## config.mk

```make
export PLATFORM = asap7
export DESIGN_NAME = i2s_rx
export DESIGN_NICKNAME = d
export VERILOG_FILES = /design/src/rtl/i2s_pkg.sv /design/src/rtl/i2s_rx_sync_edge.sv /design/src/rtl/i2s_rx.sv
export SDC_FILE = /design/constraint.sdc
export NUM_CORES = 1
export LEC_CHECK = 0
export ABC_AREA = 1
export BUFFER_PORTS_ARGS = -buffer_cell BUFx2_ASAP7_75t_R
export CORE_ASPECT_RATIO = 1.75
export CORE_MARGIN = 3
export CORE_UTILIZATION = 60
export CORNER = TC
export CTS_BUF_LIST = BUFx16f_ASAP7_75t_R
export DETAILED_ROUTE_END_ITERATION = 10
export PLACE_DENSITY_LB_ADDON = 0.1
export SYNTH_ARGS = -nofsm -noshare
export SYNTH_HDL_FRONTEND = slang
export SYNTH_HIERARCHICAL = 1
export SYNTH_MINIMUM_KEEP_SIZE = 0
export SYNTH_SLANG_ARGS = --single-unit
```

## constraint.sdc

```tcl
# times in ps, capacitances in fF
create_clock -name clk -period 360 [get_ports clk]
set_clock_uncertainty 15 [all_clocks]
set_input_delay 72 -clock clk [delete_from_list [all_inputs] [get_ports clk]]
set_output_delay 72 -clock clk [all_outputs]
set_load 2 [all_outputs]
```

## src/rtl/i2s_pkg.sv

```systemverilog
// Shared I2S link definitions: default sample width, channel encoding of ws,
// and the receiver framing states.
package i2s_pkg;
    localparam int   I2S_DATA_W = 16;
    localparam logic WS_LEFT    = 1'b0;
    localparam logic WS_RIGHT   = 1'b1;

    typedef enum logic [1:0] {
        HUNT  = 2'd0,
        LEFT  = 2'd1,
        RIGHT = 2'd2
    } rx_state_t;
endpackage

```

## src/rtl/i2s_rx_sync_edge.sv

```systemverilog
// Multi-flop synchronizer for one asynchronous input, plus a one-cycle pulse
// on each rising transition of the synchronized value.
module sync_edge #(
    parameter int SYNC_STAGES = 2
) (
    input  logic clk,
    input  logic rst,
    input  logic i_async,
    output logic o_sync,
    output logic o_rise
);
    logic [SYNC_STAGES-1:0] r_sync;
    logic                   r_prev;

    always_ff @(posedge clk or posedge rst) begin
        if (rst) begin
            r_sync <= '0;
            r_prev <= 1'b0;
        end else begin
            r_sync <= {r_sync[SYNC_STAGES-2:0], i_async};
            r_prev <= r_sync[SYNC_STAGES-1];
        end
    end

    assign o_sync = r_sync[SYNC_STAGES-1];
    assign o_rise = o_sync & ~r_prev;
endmodule

```

## src/rtl/i2s_rx.sv

```systemverilog
// I2S slave receiver: oversamples sck/ws/sd in the clk domain and rebuilds
// MSB-first, one-bit-delayed channel words into parallel stereo pairs.
module i2s_rx
    import i2s_pkg::*;
#(
    parameter int DATA_W      = I2S_DATA_W,
    parameter int SYNC_STAGES = 2,
    parameter int MAX_SLOT    = 32
) (
    input  logic              clk,
    input  logic              rst,
    input  logic              sck,
    input  logic              ws,
    input  logic              sd,
    output logic [DATA_W-1:0] left,
    output logic [DATA_W-1:0] right,
    output logic              valid,
    output logic              frame_err
);
    localparam int                CNT_W    = $clog2(MAX_SLOT + 1);
    localparam logic [CNT_W-1:0]  CNT_MAX  = CNT_W'(MAX_SLOT);
    localparam logic [CNT_W-1:0]  CNT_LAST = CNT_W'(MAX_SLOT - 1);

    logic              w_sck_rise;
    logic              w_ws;
    logic              w_sd;
    logic              w_unused_sck_sync;
    logic              w_unused_ws_rise;
    logic              w_unused_sd_rise;
    logic              w_ws_edge;
    logic              w_short;
    logic [DATA_W-1:0] w_shift_next;

    rx_state_t         r_state;
    logic              r_ws_prev;
    logic [CNT_W-1:0]  r_bit_cnt;
    logic [DATA_W-1:0] r_shift;
    logic [DATA_W-1:0] r_left_buf;
    logic [DATA_W-1:0] r_left;
    logic [DATA_W-1:0] r_right;
    logic              r_valid;
    logic              r_frame_err;

    sync_edge #(.SYNC_STAGES(SYNC_STAGES)) u_sync_sck (
        .clk(clk), .rst(rst), .i_async(sck), .o_sync(w_unused_sck_sync), .o_rise(w_sck_rise)
    );
    sync_edge #(.SYNC_STAGES(SYNC_STAGES)) u_sync_ws (
        .clk(clk), .rst(rst), .i_async(ws), .o_sync(w_ws), .o_rise(w_unused_ws_rise)
    );
    sync_edge #(.SYNC_STAGES(SYNC_STAGES)) u_sync_sd (
        .clk(clk), .rst(rst), .i_async(sd), .o_sync(w_sd), .o_rise(w_unused_sd_rise)
    );

    assign w_ws_edge = w_ws ^ r_ws_prev;
    // bit_cnt counts non-edge rises; the edge rise adds one more captured bit.
    assign w_short   = (int'(r_bit_cnt) < DATA_W - 1);

    always_comb begin
        w_shift_next = r_shift;
        for (int i = 0; i < DATA_W; i++) begin
            if (int'(r_bit_cnt) == DATA_W - 1 - i) begin
                w_shift_next[i] = w_sd;
            end
        end
    end

    always_ff @(posedge clk or posedge rst) begin
        if (rst) begin
            r_state     <= HUNT;
            r_ws_prev   <= 1'b0;
            r_bit_cnt   <= '0;
            r_shift     <= '0;
            r_left_buf  <= '0;
            r_left      <= '0;
            r_right     <= '0;
            r_valid     <= 1'b0;
            r_frame_err <= 1'b0;
        end else begin
            r_valid     <= 1'b0;
            r_frame_err <= 1'b0;
            if (w_sck_rise) begin
                r_ws_prev <= w_ws;
                if (w_ws_edge) begin
                    r_shift   <= '0;
                    r_bit_cnt <= '0;
                    case (r_state)
                        HUNT: begin
                            if (w_ws == WS_LEFT) r_state <= LEFT;
                        end
                        LEFT: begin
                            if (w_ws == WS_RIGHT) begin
                                r_left_buf  <= w_shift_next;
                                r_frame_err <= w_short;
                                r_state     <= RIGHT;
                            end
                        end
                        RIGHT: begin
                            if (w_ws == WS_LEFT) begin
                                r_left      <= r_left_buf;
                                r_right     <= w_shift_next;
                                r_valid     <= 1'b1;
                                r_frame_err <= w_short;
                                r_state     <= LEFT;
                            end
                        end
                        default: r_state <= HUNT;
                    endcase
                end else begin
                    r_shift <= w_shift_next;
                    if (r_bit_cnt != CNT_MAX) r_bit_cnt <= r_bit_cnt + 1'b1;
                    // Overlong slot: report once and drop the partial pair.
                    if (r_bit_cnt == CNT_LAST && r_state != HUNT) begin
                        r_frame_err <= 1'b1;
                        r_state     <= HUNT;
                    end
                end
            end
        end
    end

    assign left      = r_left;
    assign right     = r_right;
    assign valid     = r_valid;
    assign frame_err = r_frame_err;
endmodule
```

After elaboration in Yosys (flattened, before gate mapping)

Index checks and enable logic that the tools add are counted.

Bits in registers: 82
Input port bits: 5
Output and inout bits: 34
Word-level logic and storage cells: 85

$add $sub $neg: 1
Magnitude comparators: 1
Equality and inequality tests: 21
Muxes and demuxes: 34
Bitwise operators: 4
Reduce and logical (&&, ||, !) cells: 11

Operators with widths:

| cell                  | number |
|---|---|
| $eq A6 B5 Y1 const B  | 9 |
| $mux W1               | 25 |
| $eq A6 B4 Y1 const B  | 4 |
| $mux W16              | 1 |
| $eq A6 B3 Y1 const B  | 2 |
| $mux W6               | 2 |
| $reduce_and A4 Y1     | 3 |
| $mux W2               | 4 |
| $add A6 B1 Y6 const B | 1 |
| $eq A6 B2 Y1 const B  | 1 |
| $logic_not A6 Y1      | 1 |
| $lt A6 B4 Y1 const B  | 1 |
| $ne A6 B6 Y1 const B  | 1 |
| $reduce_bool A2 Y1    | 3 |
| $pmux W2 S2           | 1 |
| $ne A3 B2 Y1 const B  | 1 |
| $ne A3 B3 Y1 const B  | 1 |
| $eq A2 B1 Y1 const B  | 1 |
| $eq A2 B2 Y1 const B  | 1 |
| $logic_not A2 Y1      | 1 |
| $not A1 Y1            | 2 |
| $pmux W1 S2           | 1 |
| $reduce_and A2 Y1     | 1 |
| $reduce_or A2 Y1      | 1 |
| 3 further kinds       | 3 |

Logic depth before layout (Yosys ltp)

Gate-level depths: netlist of the first run.

Word-level depth: 5
Depth in mapped cells: 8
Gate-level depth less buffers: 7

Modules after synthesis

Netlist of the first run, hierarchy kept.

Modules (own cells, without submodules):

| module    | instances | cells each | area an instance (µm²) | sequential area each (µm²) |
|---|---|---|---|---|
| i2s_rx    | 1         | 393        | 59.632                 | 28.431 |
| sync_edge | 3         | 9          | 1.531                  | 1.137 |

Worst setup path before layout of the first run

Ideal clock, no wire load.

Path type: flip-flop to flip-flop
From: register u_sync_ws.r_sync[1]
To: register r_right[12] (netlist: right[12])
Library setup time: 21.1 ps
Data arrival time: 262.9 ps
Required time: 323.9 ps
Slack: 61.0 ps
Cell stages (with the launch flop): 9
Buffers on the path: 2
Period minus slack after synthesis: 299.0 ps
Cell sequence: DFFASRHQNx1 -> INVx2 -> XOR2x2 -> INVx4 -> AND3x1 -> BUFx6f -> BUFx12f -> OAI21x1 -> NAND2x2

Longest elaborated chain between the ends: 2
Elaborated cells between the ends (all ways): 3
Those cells by class: bitwise: 2; reduce/logical: 1

RTL lines:

| what                                        | line                   | RTL |
|---|---|---|
| start: declaration                          | i2s_rx_sync_edge.sv:12 | `logic [SYNC_STAGES-1:0] r_sync;` |
| start signal: assignment                    | i2s_rx_sync_edge.sv:20 | `r_sync <= {r_sync[SYNC_STAGES-2:0], i_async};` |
| $xor A1 B1 Y1 or $not A1 Y1 (tied branches) | n/a                    |  |
| $reduce_and A4 Y1 (no line) (*)             | n/a                    |  |
| end signal: assignment                      | i2s_rx.sv:100          | `r_right <= w_shift_next;` |
| end: declaration                            | i2s_rx.sv:40           | `logic [DATA_W-1:0] r_right;` |

Every way passes the cells marked *; elsewhere a longest branch is shown, timed or not.
A chain may end at the register's enable or synchronous reset.

Final worst setup path of the first run

From: register r_ws_prev
To: register r_right[13] (netlist: right[13])

Longest elaborated chain between the ends: 2

RTL lines:

| what                        | line         | RTL |
|---|---|---|
| start: declaration          | i2s_rx.sv:35 | `logic r_ws_prev;` |
| start signal: assignment    | i2s_rx.sv:82 | `r_ws_prev <= w_ws;` |
| $xor A1 B1 Y1               | i2s_rx.sv:54 | `assign w_ws_edge = w_ws ^ r_ws_prev;` |
| $reduce_and A4 Y1 (no line) | n/a          |  |

Every way passes these cells.

==> results of run 1 <==
-- worst paths after layout --
path | slack, ps | end | start | depth (start not counted)
hold reg to reg | 33 | u_sync_sd/r_sync[1] | u_sync_sd/r_sync[0] | 1
setup reg to reg | 38 | right[13] | r_ws_prev | 6
max in group asynchronous | 186 | left[12] | rst | 3
min in group asynchronous | 15 | u_sync_sd/r_sync[0] | rst | 2
hold / removal | 11 | u_sync_sck/r_sync[0] | sck | 1
setup / recovery | 38 | right[13] | r_ws_prev | 6
-- where the power goes --
group	internal [µW]	switching (µW)
sequential	331	54.3
clock	179	116
combinational	163	237
total	674	407
-- final cells by class --
| class | instances | area (µm²) |
|---|---|---|
| clock buffers | 9 | 2.887 |
| clock inverters | 7 | 0.5540 |
| fillers | 537 | 27.43 |
| inverters | 69 | 3.455 |
| multi-input cells | 243 | 26.40 |
| flip-flops and latches | 82 | 31.08 |
| well taps | 98 | 2.858 |
| tie cells | 82 | 3.587 |
| repair buffers | 45 | 3.907 |
-- metrics by stage --
step	util (%)	total power, µW	setup slack [ps]	std cells
6_report	73.16	1081	37.85	635
5_1_grt	73.16	1121	29.28	635
4_1_cts	73.16	1091	42.87	635
3_5_place_dp	69.79	796.2	45.10	619
3_3_place_gp	69.79	788.8	47.34	619
2_1_floorplan	-	713.6	78.35	492
-- worst max-delay path: cells and delay by family (launching register included) --
family	cells	cell delay, ps
compound gates	1	14
xor+xnor	1	50
buf+inv	2	62
flops	1	74
simple gates	2	64
-- sequential cells by signal (all words and copies together) (netlist names) --
signal / count
r_state: 2
u_sync_sd/r_sync: 2
r_bit_cnt: 6
right: 16
valid: 1
r_shift: 16
left: 16
u_sync_sck/r_prev: 1
r_ws_prev: 1
u_sync_ws/r_sync: 2
r_left_buf: 16
u_sync_sck/r_sync: 2
frame_err: 1
-- routing by layer --
layer	vias up	part of all wire, %
M1	1446	-
M2	2077	36
M3	144	57
M4	31	5.7
M5	0	2.2
M6	0	0
M7	-	0
==> out/metrics.cfg, run 1 <==
[clock_tree]
numCtsBuffers = 9
postCtsSetupBuffers = 0
cts-root-buf = BUFx16f
max-clock-path-buffers = 2
clock_latency_ps = 48
cts_resized = 0
h-tree-depth = 3
clk_pin_slew_ps = 11
ctsHoldBuffers = 0
cts_tree = done
clkSinkCount = 82

[floorplanning]
pin_count = 39
dieHeight_um = 19.56
die_w_um = 13.75
initial_core_util_pct = 61.72
die-area_um2 = 268.9
core_area_um2 = 102.2
rows = 49

[grt]
grt_pass1_wl_um = 1758
busiest_layer = M3
grt_max_degree = 55
use_m3_pct = 11.04
m4_usage_pct = 1.297
gr-usage-all-layers_pct = 4.899
grt_pass1_vias = 3564
globalRouteOverflowTotal = 0
grtUsagem2_pct = 9.978

[synthesis]
ys_warn_count = 35
syn_inst = 414
avgSynthCellArea_um2 = 0.1523
netlist_area_um2 = 63.06

[layout]
final_area_um2 = 74.74
drive_gt1_share_pct = 29.80
antennaDiodeCount = 0
nets = 537
area_growth_pct = 18.52
final_cell_mix = DFFASRHQNx1 (82), TIEHIx1 (82), AOI21x1 (57)

[worst_setup_path]
required_ps = 371
cp.arrival_ps = 333
slowest_stage = DFFASRHQNx1
slowest_delay_ps = 74
crit_path_cell_trace = XOR2x2, INVx4, AND3x1, BUFx24, NOR2x2, AOI21x1
critPathLaunchType = register
cp-end-kind = register
crit_type = register to register
worst-path-max-fanout = 36

[run_status]
outcome = finished clean

[sta]
holdWs_ps = 11.48
worstMarginPinSlew_ps = 107.1
drv_slew = 0
setup_violations = 0
setup_tns_ps = 0
rsz0062_at_grt = no
hold_viol = 0
relSlewSlack_pct = 66.54
finalCritPeriodShare_pct = 89.49
fin_crit_ps = 322.1
fmax_mhz = 3104

[pwr]
p_leak_uw = 0.05199
power.density_mw_per_mm2 = 14470
ir_worst_vdd_uv = 4251

[drt]
m3WireLength_um = 597
drc_errors = 0
viasPerCell = 5.824
dr.pass1.iters = 3
drt-initial-drc-count = 72
wirelength_m2_um = 376
wl_m4_um = 60
routed_wl_um = 1056
vias = 3698
wl_per_cell_um = 1.663
ant_nets = 0

[placed_design]
dpl.hpwl_um = 842.2
dpl-instance-area_um2 = 71.30
place.port_buffers = 38
routabilityCongestion = 0.5319

[worst_hold_path]
hold_path.class = primary input to register

[job]
cap_violations = 0

Power figures use the tool's default switching activity.
==> inputs of run 2 (changes only) <==
--- a/config.mk
+++ b/config.mk
@@ -9,7 +9,7 @@
 export BUFFER_PORTS_ARGS = -buffer_cell BUFx2_ASAP7_75t_R
 export CORE_ASPECT_RATIO = 1.75
 export CORE_MARGIN = 3
-export CORE_UTILIZATION = 60
+export CORE_UTILIZATION = 54
 export CORNER = TC
 export CTS_BUF_LIST = BUFx16f_ASAP7_75t_R
 export DETAILED_ROUTE_END_ITERATION = 10
==> constraint.sdc (replaced) <==
# times in ps, capacitances in fF
create_clock -name clk -period 290 [get_ports clk]
set_clock_uncertainty 15 [all_clocks]
set_input_delay 58 -clock clk [delete_from_list [all_inputs] [get_ports clk]]
set_output_delay 58 -clock clk [all_outputs]
set_load 2 [all_outputs]
==> run 2 against run 1 <==
Net effect:
- count of clock-buffer cells in the layout unchanged
- setup slack got worse by 27 ps
- power increased by 25%
- first-iteration DRC count grew 19%
- sequential power up 23%
- cell area grew 2.8%
- critical path type unchanged
- largest cell class unchanged
- largest power group unchanged
==> out/metrics.cfg, run 2 (synthesis results as in run 1) <==
[run_status]
outcome = finished clean

[floorplanning]
rows = 52  ; +6.1%
initial_core_util_pct = 55.45  ; -6.3 points
pin_count = 39  ; unchanged
die-area_um2 = 287.5  ; +6.9%
core_area_um2 = 113.7  ; +11%
die_w_um = 14.17  ; +3.0%
dieHeight_um = 20.29  ; +3.7%

[sta]
finalCritPeriodShare_pct = 96.25  ; +6.8 points
setup_tns_ps = 0  ; unchanged
drv_slew = 0  ; unchanged
hold_viol = 0  ; unchanged
rsz0062_at_grt = no
fin_crit_ps = 279.1  ; -43.02 ps
relSlewSlack_pct = 68.87  ; +2.3 points
setup_violations = 0  ; unchanged
worstMarginPinSlew_ps = 99.62  ; -7.457 ps
fmax_mhz = 3583  ; +15%

[worst_setup_path]
r2r-end = left[10]
cp.arrival_ps = 291  ; -42 ps
crit_type = register to register
worst-path-max-fanout = 11  ; -69%
r2r_slack_ps = 11  ; -27 ps
regToRegStartpoint = r_ws_prev
required_ps = 302  ; -69 ps
critPathLaunchType = register
cp-end-kind = register
worstRegToRegCells = 7  ; +1

[worst_hold_path]
min_to = u_sync_sd/r_sync[0]
holdPathStages = 2  ; +1
min_from = sd
hold_path.class = primary input to register

[layout]
nets = 561  ; +4.5%
final_cell_mix = DFFASRHQNx1 (82), TIEHIx1 (82), AOI21x1 (57)
area_growth_pct = 21.80
antennaDiodeCount = 0  ; unchanged
fillers = 601  ; +12%
drive_gt1_share_pct = 32.26  ; +2.5 points
final_cells = 665  ; +4.7%

[clock_tree]
cts_tree = done
cts_resized = 0  ; unchanged
h-tree-depth = 3  ; unchanged
numCtsBuffers = 9  ; unchanged
max-clock-path-buffers = 2  ; unchanged
clock_latency_ps = 48  ; about the same
cts-root-buf = BUFx16f
clkSinkCount = 82  ; unchanged
clk_pin_slew_ps = 13  ; +2 ps

[placed_design]
dp_cells = 645  ; +4.2%
routabilityCongestion = 0.5237  ; -1.5%
place.port_buffers = 38  ; unchanged
dpl.hpwl_um = 867.7  ; +3.0%

[pwr]
ir_worst_vdd_uv = 5253  ; +24%
total_power_uw = 1351  ; +25%
power.density_mw_per_mm2 = 17590  ; +22%
p_leak_uw = 0.05513  ; +6.0%

[drt]
ant_nets = 0  ; unchanged
viasPerCell = 5.680  ; -2.5%
drc_errors = 0  ; unchanged
dr.pass1.iters = 3  ; unchanged
drt-initial-drc-count = 86  ; +19%
wl_per_cell_um = 1.597  ; -4.0%
routed_wl_um = 1062  ; +0.57%
vias = 3777  ; +2.1%

[grt]
grt_max_degree = 45  ; -18%
grt_pass1_vias = 3742  ; +5.0%
gr-usage-all-layers_pct = 4.708  ; -0.19 points
globalRouteOverflowTotal = 0  ; unchanged
grt_pass1_wl_um = 1782  ; +1.4%

[job]
cap_violations = 0  ; unchanged

run 2: changes by cell type in the layout (fill, tap and decap cells not counted), sizes merged:
cell	delta
BUF	+24
run 2: layout make-up:
| type | instances | area [µm²] | area share [%] |
|---|---|---|---|
| Sequential cell | 82 | 31.08 | 40.47 |
| Multi-Input combinational cell | 243 | 26.40 | 34.38 |
| Timing Repair Buffer | 69 | 5.890 | 7.669 |
| Tie cell | 82 | 3.587 | 4.670 |
| Inverter | 69 | 3.455 | 4.499 |
| Tap cell | 104 | 3.033 | 3.948 |
| Clock buffer | 9 | 2.887 | 3.759 |
| Clock inverter | 7 | 0.4666 | 0.6074 |
run 2: worst max-delay path, stage by stage, from the launching register on:
cell and delay (ps):
DFFASRHQNx1 75, XOR2x2 40, INVx4 9, AND3x1 27, BUFx6f 26, BUFx3 34
NOR2x2 14, AOI21x1 13
run 2: worst max-delay path by stage:
stage	from	endpoint	slack, ps
floorplan	r_ws_prev	right[12]	9
global placement	u_sync_ws/r_sync[1]	left[4]	15
detailed placement	r_bit_cnt[0]	r_shift[9]	11
CTS	r_ws_prev	left[10]	12
global route	r_bit_cnt[0]	r_state[1]	2
finish	r_ws_prev	left[10]	11
run 2: repair_timing:
action / in CTS / in global routing
setup buffers: 0 / 0
hold buffers: 4 / 0
endpoints found under the hold margin: 7 / 0
run 2: metrics by stage:
step           hold slack, ps  cell area (µm²)  setup WS (ps)  utilization (%)
6_report                12.75            76.81          10.87            67.54
5_1_grt                 11.02            76.81          2.169            67.54
4_1_cts                 10.94            76.81          11.70            67.54
3_5_place_dp            32.91            73.16          10.66            64.33
3_3_place_gp            31.77            73.16          14.81            64.33
2_1_floorplan           26.96            66.47          8.776                -
run 2: metal layers:
metal	GRT usage, %	routed length (µm)
M7	0	0
M6	0	0
M5	1.420	28
M4	1.141	49
M3	10.76	599
M2	9.235	386
run 2: report_power, final:
group / leakage (µW) / switching, µW / internal, µW
Clock: 0.00506 / 139 / 221
Combinational: 0.0371 / 300 / 217
Sequential: 0.0130 / 63.7 / 411
Total: 0.0551 / 502 / 848
==> inputs of run 3 (changes only) <==
--- a/config.mk
+++ b/config.mk
@@ -5,10 +5,9 @@
 export SDC_FILE = /design/constraint.sdc
 export NUM_CORES = 1
 export LEC_CHECK = 0
-export ABC_AREA = 1
 export BUFFER_PORTS_ARGS = -buffer_cell BUFx2_ASAP7_75t_R
 export CORE_ASPECT_RATIO = 1.75
-export CORE_MARGIN = 3
+export CORE_MARGIN = 0.5
 export CORE_UTILIZATION = 54
 export CORNER = TC
 export CTS_BUF_LIST = BUFx16f_ASAP7_75t_R
==> run 3 against run 2 <==
Net effect:
- synthesized cell count shrank 0.97%
- first-iteration DRC count rose by 2.3%
- register-to-register slack worse by 4 ps
- critical path type unchanged
- largest power group is now registers
==> out/metrics.cfg, run 3 <==
[run_status]
outcome = finished clean

[worst_setup_path]
crit_path_frequent_cell = INVx4
worst-path-max-fanout = 22  ; +11
r2r-end = right[0]
required_ps = 304  ; about the same
path_buf_inv = 3  ; unchanged
r2r_slack_ps = 6  ; -4 ps
slowest_delay_ps = 66  ; -8 ps
crit_type = register to register
slowest_stage = DFFASRHQNx1
cp-end-kind = register
crit_family = simple AND/OR/NAND/NOR gates
worstRegToRegCells = 7  ; unchanged
cp.arrival_ps = 297  ; +6 ps
regToRegStartpoint = u_sync_sck/r_sync[1]
crit_path_cell_trace = INVx4, AND2x4, INVx4, OR5x1, BUFx6f, NAND2x1, OA21x2
critPathLaunchType = register

[floorplanning]
dieHeight_um = 15.11  ; -26%
initial_core_util_pct = 54.73  ; -0.72 points
pin_count = 39  ; unchanged
rows = 52  ; unchanged
core_area_um2 = 112.2  ; -1.3%
die-area_um2 = 136.9  ; -52%
die_w_um = 9.061  ; -36%

[drt]
routed_wl_um = 1083  ; +2.0%
drc_errors = 0  ; unchanged
vias = 4020  ; +6.4%
wl_per_cell_um = 1.664  ; +4.2%
viasPerCell = 6.175  ; +8.7%
dr.pass1.iters = 3  ; unchanged
wirelength_m2_um = 356  ; -7.8%
wl_m4_um = 66  ; +35%
m3WireLength_um = 631  ; +5.3%
ant_nets = 0  ; unchanged
drt-initial-drc-count = 88  ; +2.3%
top_layer = M5

[synthesis]
syn_inst = 410  ; -0.97%
avgSynthCellArea_um2 = 0.1498  ; -1.7%
netlist_area_um2 = 61.41  ; -2.6%
ys_warn_count = 35  ; unchanged

[grt]
grt_pass1_wl_um = 1778  ; -0.22%
globalRouteOverflowTotal = 0  ; unchanged
grt_max_degree = 76  ; +69%
gr-usage-all-layers_pct = 10.45  ; +5.7 points
grt_pass1_vias = 3699  ; -1.1%

[pwr]
total_power_uw = 1277  ; -5.4%
p_leak_uw = 0.05665  ; +2.8%
ir_worst_vdd_uv = 5694  ; +8.4%
power.density_mw_per_mm2 = 17120  ; -2.7%

[layout]
fillers = 616  ; +2.5%
antennaDiodeCount = 0  ; unchanged
drive_gt1_share_pct = 30.35  ; -1.9 points
final_area_um2 = 74.62  ; -2.8%
nets = 547  ; -2.5%
final_cell_mix = DFFASRHQNx1 (82), TIEHIx1 (82), OA21x2 (57)
area_growth_pct = 21.51

[sta]
worstMarginPinSlew_ps = 154.7  ; +55.07 ps
fmax_mhz = 3526  ; -1.6%
rsz0062_at_grt = no
setup_violations = 0  ; unchanged
drv_slew = 0  ; unchanged
fin_crit_ps = 283.6  ; +4.447 ps
relSlewSlack_pct = 51.66  ; -17 points
setup_tns_ps = 0  ; unchanged
finalCritPeriodShare_pct = 97.78  ; +1.5 points
hold_viol = 0  ; unchanged

[placed_design]
routabilityCongestion = 0.5252  ; +0.29%
dpl-instance-area_um2 = 70.64  ; -3.4%
place.port_buffers = 38  ; unchanged
dpl.hpwl_um = 824.4  ; -5.0%

[job]
cap_violations = 0  ; unchanged

[worst_hold_path]
hold_path.class = primary input to register
min_from = sd
min_to = u_sync_sd/r_sync[0]
holdPathStages = 2  ; unchanged

[clock_tree]
max-clock-path-buffers = 2  ; unchanged
clk_pin_slew_ps = 12  ; -2 ps
clkSinkCount = 82  ; unchanged
h-tree-depth = 3  ; unchanged
numCtsBuffers = 9  ; unchanged
cts_tree = done
clock_latency_ps = 48  ; about the same
cts-root-buf = BUFx16f

## run 3: per-stage QoR
step | setup WS, ps | utilization [%] | instances | hold WS, ps
floorplan | 5.432 | - | 488 | 26.96
global placement | 13.32 | 62.95 | 628 | 33.18
detailed placement | 11.20 | 62.95 | 628 | 33.82
CTS | 5.684 | 66.27 | 648 | 11.93
global route | 0.7238 | 66.50 | 651 | 12.95
finish | 6.427 | 66.50 | 651 | 14.46
## run 3: final cells by class
| cell class | count | area [µm²] | area share [%] |
|---|---|---|---|
| Inverter | 59 | 2.843 | 3.810 |
| Tie cell | 82 | 3.587 | 4.807 |
| Clock buffer | 9 | 2.887 | 3.869 |
| Sequential cell | 82 | 31.08 | 41.66 |
| Timing Repair Buffer | 73 | 6.240 | 8.363 |
| Clock inverter | 7 | 0.5395 | 0.7229 |
| Multi-Input combinational cell | 235 | 24.41 | 32.71 |
| Tap cell | 104 | 3.033 | 4.064 |
## run 3: worst reg2reg max path, delay by kind of cell, from the launching register on
kind | cells | stage delay [ps]
and+or+nand+nor | 3 | 99
DFF | 1 | 66
buffers and inverters | 3 | 61
AOI/OAI and AO/OA | 1 | 23
## run 3: per-layer routing
| metal | GRT usage (%) | vias up |
|---|---|---|
| M7 | 0 | - |
| M6 | 0 | 0 |
| M5 | 3.088 | 0 |
| M4 | 1.870 | 32 |
| M3 | 23.76 | 185 |
| M2 | 21.79 | 2246 |
| M1 | - | 1557 |
## run 3: repair_timing
item | CTS | global route
endpoints found under the setup margin | 0 | 1
gates resized for setup | 0 | 0
endpoints found under the hold margin | 7 | 0
setup buffers | 0 | 3
hold buffers | 4 | 0
## run 3: worst max-delay path by stage
| stage | from | slack, ps | to | cells past startpoint |
|---|---|---|---|---|
| CTS | u_sync_sck/r_sync[1] | 6 | left[3] | 7 |
| global route | u_sync_sck/r_sync[1] | 0.7 | right[12] | 7 |
| detailed placement | u_sync_sck/r_sync[1] | 11 | right[12] | 7 |
| global placement | u_sync_sck/r_sync[1] | 13 | right[11] | 7 |
| finish | u_sync_sck/r_sync[1] | 6 | right[0] | 7 |
| floorplan | u_sync_sck/r_sync[1] | 5 | left[10] | 9 |
## run 3: report_power, final
part,switching [µW],internal (µW)
combinational,218,192
sequential,80.5,421
clock,143,222
